### config.mk
export PLATFORM = ihp-sg13g2
export DESIGN_NAME = wb_sequencer
export DESIGN_NICKNAME = d
export VERILOG_FILES = /design/src/rtl/wb_pkg.sv /design/src/rtl/wb_watchdog.sv /design/src/rtl/wb_sequencer.sv
export SDC_FILE = /design/constraint.sdc
export NUM_CORES = 1
export LEC_CHECK = 0
export ABC_AREA = 1
export BUFFER_PORTS_ARGS = -buffer_cell sg13g2_buf_2
export CORE_AREA = 18 18 81 84
export DETAILED_ROUTE_END_ITERATION = 10
export DIE_AREA = 0 0 99 102
export MAX_ROUTING_LAYER = Metal4
export PLACE_DENSITY = 0.89
export SYNTH_ARGS = -nofsm -noshare
export SYNTH_HDL_FRONTEND = slang
export SYNTH_HIERARCHICAL = 1
export SYNTH_SLANG_ARGS = --single-unit
export TNS_END_PERCENT = 10
### constraint.sdc
create_clock -name clk -period 2.06 [get_ports clk]
set_input_delay 0.206 -clock clk [delete_from_list [all_inputs] [get_ports clk]]
set_output_delay 0.206 -clock clk [all_outputs]
set_load 0.1 [all_outputs]
### src/rtl/wb_pkg.sv
// Shared definitions for the register-file write-back sequencer: MemtoReg source codes,
// sequencer states and source classification helpers.
package wb_pkg;

  localparam logic [3:0] WB_ALU     = 4'd0;
  localparam logic [3:0] WB_MDR     = 4'd1;
  localparam logic [3:0] WB_LO      = 4'd2;
  localparam logic [3:0] WB_HI      = 4'd3;
  localparam logic [3:0] WB_SHIFT   = 4'd4;
  localparam logic [3:0] WB_SX16    = 4'd5;
  localparam logic [3:0] WB_SL16    = 4'd6;
  localparam logic [3:0] WB_SX1     = 4'd7;
  localparam logic [3:0] WB_CONST   = 4'd8;
  localparam logic [3:0] WB_A       = 4'd9;
  localparam logic [3:0] WB_B       = 4'd10;
  localparam logic [3:0] WB_SRC_MAX = WB_B;

  // Constant presented by the MemtoReg mux when seletor == WB_CONST.
  localparam logic [31:0] WB_CONST_227 = 32'd227;

  typedef enum logic [1:0] {
    WB_IDLE,
    WB_WAIT,
    WB_WRITE
  } wb_state_e;

  function automatic logic wb_src_legal(input logic [3:0] src);
    return src <= WB_SRC_MAX;
  endfunction

  // Sources whose value arrives some cycles after the request.
  function automatic logic wb_src_waits(input logic [3:0] src);
    return (src >= WB_MDR) && (src <= WB_SHIFT);
  endfunction

endpackage

### src/rtl/wb_watchdog.sv
// Saturating cycle counter for the write-back WAIT state; flags the cycle in which the
// count would reach TIMEOUT_CYCLES.
module wb_watchdog #(
  parameter int unsigned TIMEOUT_CYCLES = 64
) (
  input  logic clk,
  input  logic reset,
  input  logic clear,
  input  logic enable,
  output logic expired
);

  localparam int unsigned CntW = $clog2(TIMEOUT_CYCLES + 1);
  localparam logic [CntW-1:0] LastCount = CntW'(TIMEOUT_CYCLES - 1);
  localparam logic [CntW-1:0] MaxCount  = CntW'(TIMEOUT_CYCLES);

  logic [CntW-1:0] count_q, count_d;

  always_comb begin
    count_d = count_q;
    if (clear) begin
      count_d = '0;
    end else if (enable && (count_q != MaxCount)) begin
      count_d = count_q + 1'b1;
    end
  end

  always_ff @(posedge clk) begin
    if (!reset) begin
      count_q <= '0;
    end else begin
      count_q <= count_d;
    end
  end

  // Asserted in the last waiting cycle so the abort lands exactly TIMEOUT_CYCLES into WAIT.
  assign expired = enable && (count_q == LastCount);

endmodule

### src/rtl/wb_sequencer.sv
// Write-back sequencer: captures one request, waits for its source to become valid and
// issues a single-cycle register-file write, with flush and watchdog abort paths.
module wb_sequencer
  import wb_pkg::*;
#(
  parameter int unsigned TIMEOUT_CYCLES = 64
) (
  input  logic       clk,
  input  logic       reset,
  input  logic       wb_req,
  input  logic [3:0] wb_src,
  input  logic [4:0] wb_dst,
  input  logic       wb_flush,
  input  logic       mem_ready,
  input  logic       muldiv_done,
  input  logic       shift_done,
  output logic       wb_ack,
  output logic       busy,
  output logic [3:0] seletor,
  output logic       reg_write,
  output logic [4:0] write_reg,
  output logic       wb_done,
  output logic       wb_err
);

  wb_state_e  state_q;
  logic [3:0] seletor_q;
  logic [4:0] write_reg_q;
  logic       err_q;
  logic       src_ready;
  logic       wd_clear;
  logic       wd_enable;
  logic       wd_expired;

  always_comb begin
    src_ready = 1'b0;
    case (seletor_q)
      WB_MDR:       src_ready = mem_ready;
      WB_LO, WB_HI: src_ready = muldiv_done;
      WB_SHIFT:     src_ready = shift_done;
      default:      src_ready = 1'b0;
    endcase
  end

  // Count stays at zero outside WAIT, so every entry to WAIT starts from a clean count.
  assign wd_clear  = (state_q != WB_WAIT) || wb_flush;
  assign wd_enable = (state_q == WB_WAIT) && !src_ready && !wb_flush;

  wb_watchdog #(
    .TIMEOUT_CYCLES(TIMEOUT_CYCLES)
  ) u_watchdog (
    .clk     (clk),
    .reset   (reset),
    .clear   (wd_clear),
    .enable  (wd_enable),
    .expired (wd_expired)
  );

  always_ff @(posedge clk) begin
    if (!reset) begin
      state_q     <= WB_IDLE;
      seletor_q   <= WB_ALU;
      write_reg_q <= 5'd0;
      err_q       <= 1'b0;
    end else begin
      err_q <= 1'b0;
      if (wb_flush) begin
        state_q <= WB_IDLE;
      end else begin
        unique case (state_q)
          WB_IDLE: begin
            if (wb_req) begin
              seletor_q   <= wb_src;
              write_reg_q <= wb_dst;
              if (!wb_src_legal(wb_src)) begin
                err_q <= 1'b1;
              end else if (wb_src_waits(wb_src)) begin
                state_q <= WB_WAIT;
              end else begin
                state_q <= WB_WRITE;
              end
            end
          end
          WB_WAIT: begin
            // A ready source wins over a coincident watchdog expiry.
            if (src_ready) begin
              state_q <= WB_WRITE;
            end else if (wd_expired) begin
              state_q <= WB_IDLE;
              err_q   <= 1'b1;
            end
          end
          WB_WRITE: state_q <= WB_IDLE;
          default:  state_q <= WB_IDLE;
        endcase
      end
    end
  end

  assign seletor   = seletor_q;
  assign write_reg = write_reg_q;
  assign busy      = (state_q != WB_IDLE);

  // Strobes are gated by reset and flush so an aborted request never reaches the register file.
  assign wb_ack    = reset && (state_q == WB_IDLE) && wb_req && !wb_flush;
  assign reg_write = reset && (state_q == WB_WRITE) && (write_reg_q != 5'd0) && !wb_flush;
  assign wb_done   = reset && (state_q == WB_WRITE) && !wb_flush;
  assign wb_err    = reset && err_q && !wb_flush;

endmodule

==> metrics.yaml, run 1 <==
yosys:
  synth.distinct_cells: 23
  synth_common_cells: "23 x inv_1, 22 x nand2_1, 19 x dfrbpq_1"
  ys.flop_type: "dfrbpq_1"
  synth.most_common_cell: "inv_1"
  yosys-top-cells-area: "dfrbpq_1 45%, nand2_1 7.7%, a21oi_2 6.3%"
  synth_top_area_frac: 0.446
  syn_area_mm2: 0.00208
  yosysTopAreaCell: "dfrbpq_1"
  seq_area_frac_synth: 0.446
  ys_ff_latch: 19
  synthCells: 148
  syn_area_per_cell_um2: 14.1
  ys_warn_count: 4
grt:
  grtUsageTotal: 0.0796
  grt_remaining_overflow: 0
  grt_max_degree: 9
  grt_pass1_wl_um: 6330
  first_global_vias: 1054
  antenna_found_initial: 0
setup_path:
  path_buf_inv: 0
  reg2reg_depth: 12
  endpoint: "state_q[0]"
  required_ns: 2.14
  cp.arrival_ns: 1.64
  worstPathMaxFanout: 4
  setup.worst_path.start: "seletor[1]"
  slowest_stage: "dfrbpq_1"
  rrSetupSlack_ns: 0.51
  crit_family: "simple AND/OR/NAND/NOR gates"
  path_common_cell: "nor2_1"
  endpoint_kind: "register"
  crit_type: "reg2reg"
  r2r_end: "state_q[0]"
  r2r-start: "seletor[1]"
  start_kind: "register"
  max_stage_delay_ns: 0.22
  crit_cells: 12
  crit_path_cell_trace: "nor2_1 -> nand2_1 -> nand2_1 -> nor2_1 -> nor2_1 -> nand3_1 -> nor2b_2 -> nand3_1 -> nor2_1 -> nor3_1 -> a21oi_1 -> nor2b_1"
pwr:
  power.density_mw_per_mm2: 319
  finalPower_mw: 0.785
  p_leak_nw: 102
  ir_drop_mv: 2.06
timing:
  fmax_ghz: 0.643
  timing.slew.headroom: 0.861
  period_share: 0.755
  drv_fanout: 0
  min_period_ns: 1.55
  setup_viol: 0
  tightest_slew_ns: 0.349
  fin_setup_tns_ns: 0
  fin_worst_skew_ns: 0.0180
  rsz0062_at_grt: "false"
  hold_viol_final: 0
  drv_slew: 0
hold_path:
  hold-path-cell-count: 3
  hold_class: "in2reg"
floorplan:
  taps: 0
  rows: 17
  coreArea_mm2: 0.00401
  die_h_um: 102
  initial_core_util: 0.520
  dieArea_mm2: 0.0101
  io_pins: 30
  die_x_um: 99
placement:
  hpwl_um: 3030
  place.gp.congestion: 0.632
  port_buffers: 29
layout:
  area_growth_pct: 18.0
  largest_register_ffs: 7
  nNetsFinal: 217
  num_antenna_cells: 0
  fill_cells: 239
  final_layout_size_suffix_gt1_frac: 0.265
clocking:
  path_clk_slew_ns: 0.07
  holdBufCountCts: 0
  cts_resized: 0
  clkLatencyLatePin_ns: 0.20
  clk_path_buf_depth: 2
  cts_buffers: 5
  h-tree-depth: 2
  clock_sinks: 19
  root_buffer: "buf_2"
  cts_tree: "built"
  cts_setup_buffers: 0
drt:
  highest_layer: "Metal4"
  route.antenna.remaining_nets: 0
  wirelength_um: 3750
  route.metal3.wl_um: 1500
  first_pass_iters: 4
  metal2Wirelength_um: 2150
  drc: 0
  viasPerCell: 5.17
  first_iter_violations: 91
  num_vias: 1034
  wl_metal4_um: 97
  avgRoutedWirePerCell_um: 18.8
run:
  cap_viol_max_count: 0
outcome:
  status: "finished, final reports clean"
-- cells by family after synthesis --
logic type,count (synthesis),share of synthesized area
compound gates,29,0.150
buf+inv,28,0.107
flops,19,0.446
other cells,2,0.00696
simple gates,70,0.290
-- worst min path at each step --
stage / startpoint / endpoint
2_1_floorplan: u_watchdog/count_q[5] / u_watchdog/count_q[5]
3_3_place_gp: write_reg[0] / write_reg[0]
3_5_place_dp: write_reg[4] / write_reg[4]
4_1_cts: reset / write_reg[0]
5_1_grt: reset / write_reg[0]
6_report: reset / write_reg[0]
-- report_power, final --
group,switching (mW),internal (mW)
registers,0.00645,0.513
logic,0.0984,0.0333
clock network,0.0840,0.0499
total,0.189,0.596
-- per-stage QoR --
stage,cell area (µm²),setup WS (ns),util,instances,hold slack [ns]
after global placement,2410,0.624,0.601,194,0.295
after floorplan,2210,0.332,-,165,0.289
final,2460,0.505,0.614,200,0.203
after CTS,2460,0.511,0.614,200,0.196
after detailed placement,2410,0.560,0.601,194,0.300
after global routing,2460,0.288,0.614,200,0.180
-- layout by cell type, fill, tap and decap left out --
cell type  instances
and3_1             1
nand2_2            2
nand2_1           22
nor2_2             3
inv_1             24
nand2b_1           2
a21oi_1            7
tiehi             19
a21oi_2            9
nand4_1            2
nor2_1            14
nor2b_1            5
dfrbpq_1          19
inv_2              2
nand3_1            9
nor3_1             6
buf_1              3
nand3b_1           1
nor3_2             1
o21ai_1           13
nor2b_2            2
buf_2             34
-- worst reg2reg max path: stages (launching register included) --
cell and delay (ns):
dfrbpq_1 0.22, nor2_1 0.10, nand2_1 0.06, nand2_1 0.04, nor2_1 0.06, nor2_1 0.13, nand3_1 0.18, nor2b_2 0.12
nand3_1 0.15, nor2_1 0.15, nor3_1 0.09, a21oi_1 0.09, nor2b_1 0.05
-- layer usage --
| layer | up-vias | GRT usage |
|---|---|---|
| Metal1 | 572 | - |
| Metal2 | 439 | 0.156 |
| Metal3 | 23 | 0.0825 |
| Metal4 | 0 | 0 |
| Metal5 | - | - |
-- layout make-up --
type	instances	area, µm²	share of cell area
Sequential cell	19	931	0.378
Clock buffer	5	45.4	0.0184
Tie cell	19	138	0.0560
Timing Repair Buffer	32	285	0.116
Clock inverter	1	5.44	0.00221
Multi-Input combinational cell	99	916	0.372
Inverter	25	140	0.0568
No activity file was read; power rests on OpenSTA's default activity.
==> inputs of run 2 (changes only) <==
Settings changed: CORE_AREA 18 18 81 84 to not set, CORE_UTILIZATION set to 54, DIE_AREA 0 0 99 102 to not set, PLACE_DENSITY 0.89 to 0.9.
Clock period 2.06 ns to 1.6 ns, I/O delays scaled along.
==> run 2 against run 1 <==
Effect of this change: total power increased by 28%; routed wire length increased by 2.8%; clock skew decreased by 0.0068 ns; sequential power increased by 29%; core utilization increased by 6.1 points; clock-buffer cell count unchanged; largest power group unchanged; cell area increased by 1.9%; highest routed layer unchanged; worst hold slack got worse by 0.041 ns; sequential cell count unchanged; setup slack got worse by 0.36 ns; global-route usage increased by 0.64 points; via count increased by 3.0%.
==> metrics.yaml, run 2 (synthesis results as in run 1) <==
layout:
  num_antenna_cells: 0
  final_cell_mix: "34 x buf_2, 24 x inv_1, 22 x nand2_1"
  final_layout_size_suffix_gt1_frac: 0.273
  nNetsFinal: 222
  final_cells: 205
  final_common_cell: "buf_2"
  largest_register_ffs: 7
  area_growth_pct: 20.3
floorplan:
  dieArea_mm2: 0.00944
  io_pins: 30
  die_x_um: 97.1
  taps: 0
  coreArea_mm2: 0.00372
  die_h_um: 97.1
  initial_core_util: 0.561
  rows: 16
clocking:
  root_buffer: "buf_2"
  clkLatencyLatePin_ns: 0.20
  h-tree-depth: 2
  clk_path_buf_depth: 2
  clock_sinks: 19
  cts_buffers: 5
  path_clk_slew_ns: 0.06
  cts_tree: "built"
timing:
  drv_slew: 0
  finalWorstSetupSlack_ns: 0.144
  tightest_slew_ns: 0.245
  fin_worst_skew_ns: 0.0111
  fmax_ghz: 0.687
  drv_fanout: 0
  timing.slew.headroom: 0.902
  period_share: 0.910
  setup_viol: 0
  hold_viol_final: 0
  min_period_ns: 1.46
grt:
  antenna_found_initial: 0
  grt_max_degree: 9
  grt_remaining_overflow: 0
  first_global_vias: 1041
  grtUsageTotal: 0.0860
  grt_pass1_wl_um: 6090
placement:
  port_buffers: 29
  dp_slack_ns: 0.0924
  hpwl_um: 3150
  dp_cells: 196
  place.gp.congestion: 0.659
outcome:
  status: "finished, final reports clean"
setup_path:
  required_ns: 1.66
  crit_type: "reg2reg"
  endpoint_kind: "register"
  start_kind: "register"
  reg2reg_depth: 12
  cp.arrival_ns: 1.52
  worstPathMaxFanout: 4
hold_path:
  hold-path-cell-count: 3
  hold_class: "in2reg"
pwr:
  finalPower_mw: 1.01
  power.density_mw_per_mm2: 402
  ir_drop_mv: 2.25
  p_leak_nw: 84.4
drt:
  route.antenna.remaining_nets: 0
  first_iter_violations: 89
  viasPerCell: 5.20
  wirelength_um: 3860
  avgRoutedWirePerCell_um: 18.8
  num_vias: 1065
  drc: 0
  first_pass_iters: 4
run:
  cap_viol_max_count: 0
[run 2: cell types whose count changed in the layout (fill, tap and decap cells not counted), sizes merged]
cell,previous run,this run
buf,37,42
[run 2: routing by layer]
layer	routed length, µm	part of all wire	global-route usage
Metal2	2140	0.55	0.169
Metal3	1510	0.39	0.0875
Metal4	206	0.053	0.00159
Metal5	0	0	-
[run 2: worst max-delay path, stage by stage (launching register included)]
cell      delay [ns]
dfrbpq_1        0.23
inv_2           0.07
nand2_1         0.05
nand2_1         0.06
nand2_1         0.05
nor2_1          0.06
nor2_2          0.10
nand3_1         0.15
nor2b_2         0.11
nand3_1         0.13
nor2_1          0.13
nand3_1         0.11
a21oi_1         0.07
[run 2: where the power goes]
part	internal [mW]	switching (mW)
clock	0.0640	0.101
sequential	0.661	0.00839
combinational	0.0440	0.129
total	0.769	0.238
[run 2: layout make-up]
class / count / area [µm²]
tie cells: 19 / 138
repair buffers: 37 / 321
clock inverters: 1 / 5.44
inverters: 25 / 140
fillers: 207 / 1210
flip-flops and latches: 19 / 931
multi-input cells: 99 / 927
clock buffers: 5 / 45.4
[run 2: what timing repair did]
action | 4_1_cts | 5_1_grt
setup buffers | 0 | 3
gates resized for setup | 0 | 2
endpoints found under the setup margin | 0 | 3
hold buffers | 0 | 0
[run 2: worst paths after layout]
| kind | from | endpoint | slack (ns) |
|---|---|---|---|
| max | seletor[2] | err_q | 0.14 |
| min | reset | seletor[3] | 0.16 |
| max reg2reg | seletor[2] | err_q | 0.14 |
| min reg2reg | write_reg[1] | write_reg[1] | 0.32 |
[run 2: per-stage QoR]
step / utilization / TNS [ns] / instance area, µm² / hold WS (ns)
final: 0.675 / 0 / 2510 / 0.162
after global routing: 0.675 / -0.0159 / 2510 / 0.158
after CTS: 0.667 / 0 / 2480 / 0.156
after detailed placement: 0.653 / 0 / 2430 / 0.305
after global placement: 0.653 / 0 / 2430 / 0.298
after floorplan: - / -0.0543 / 2210 / 0.276
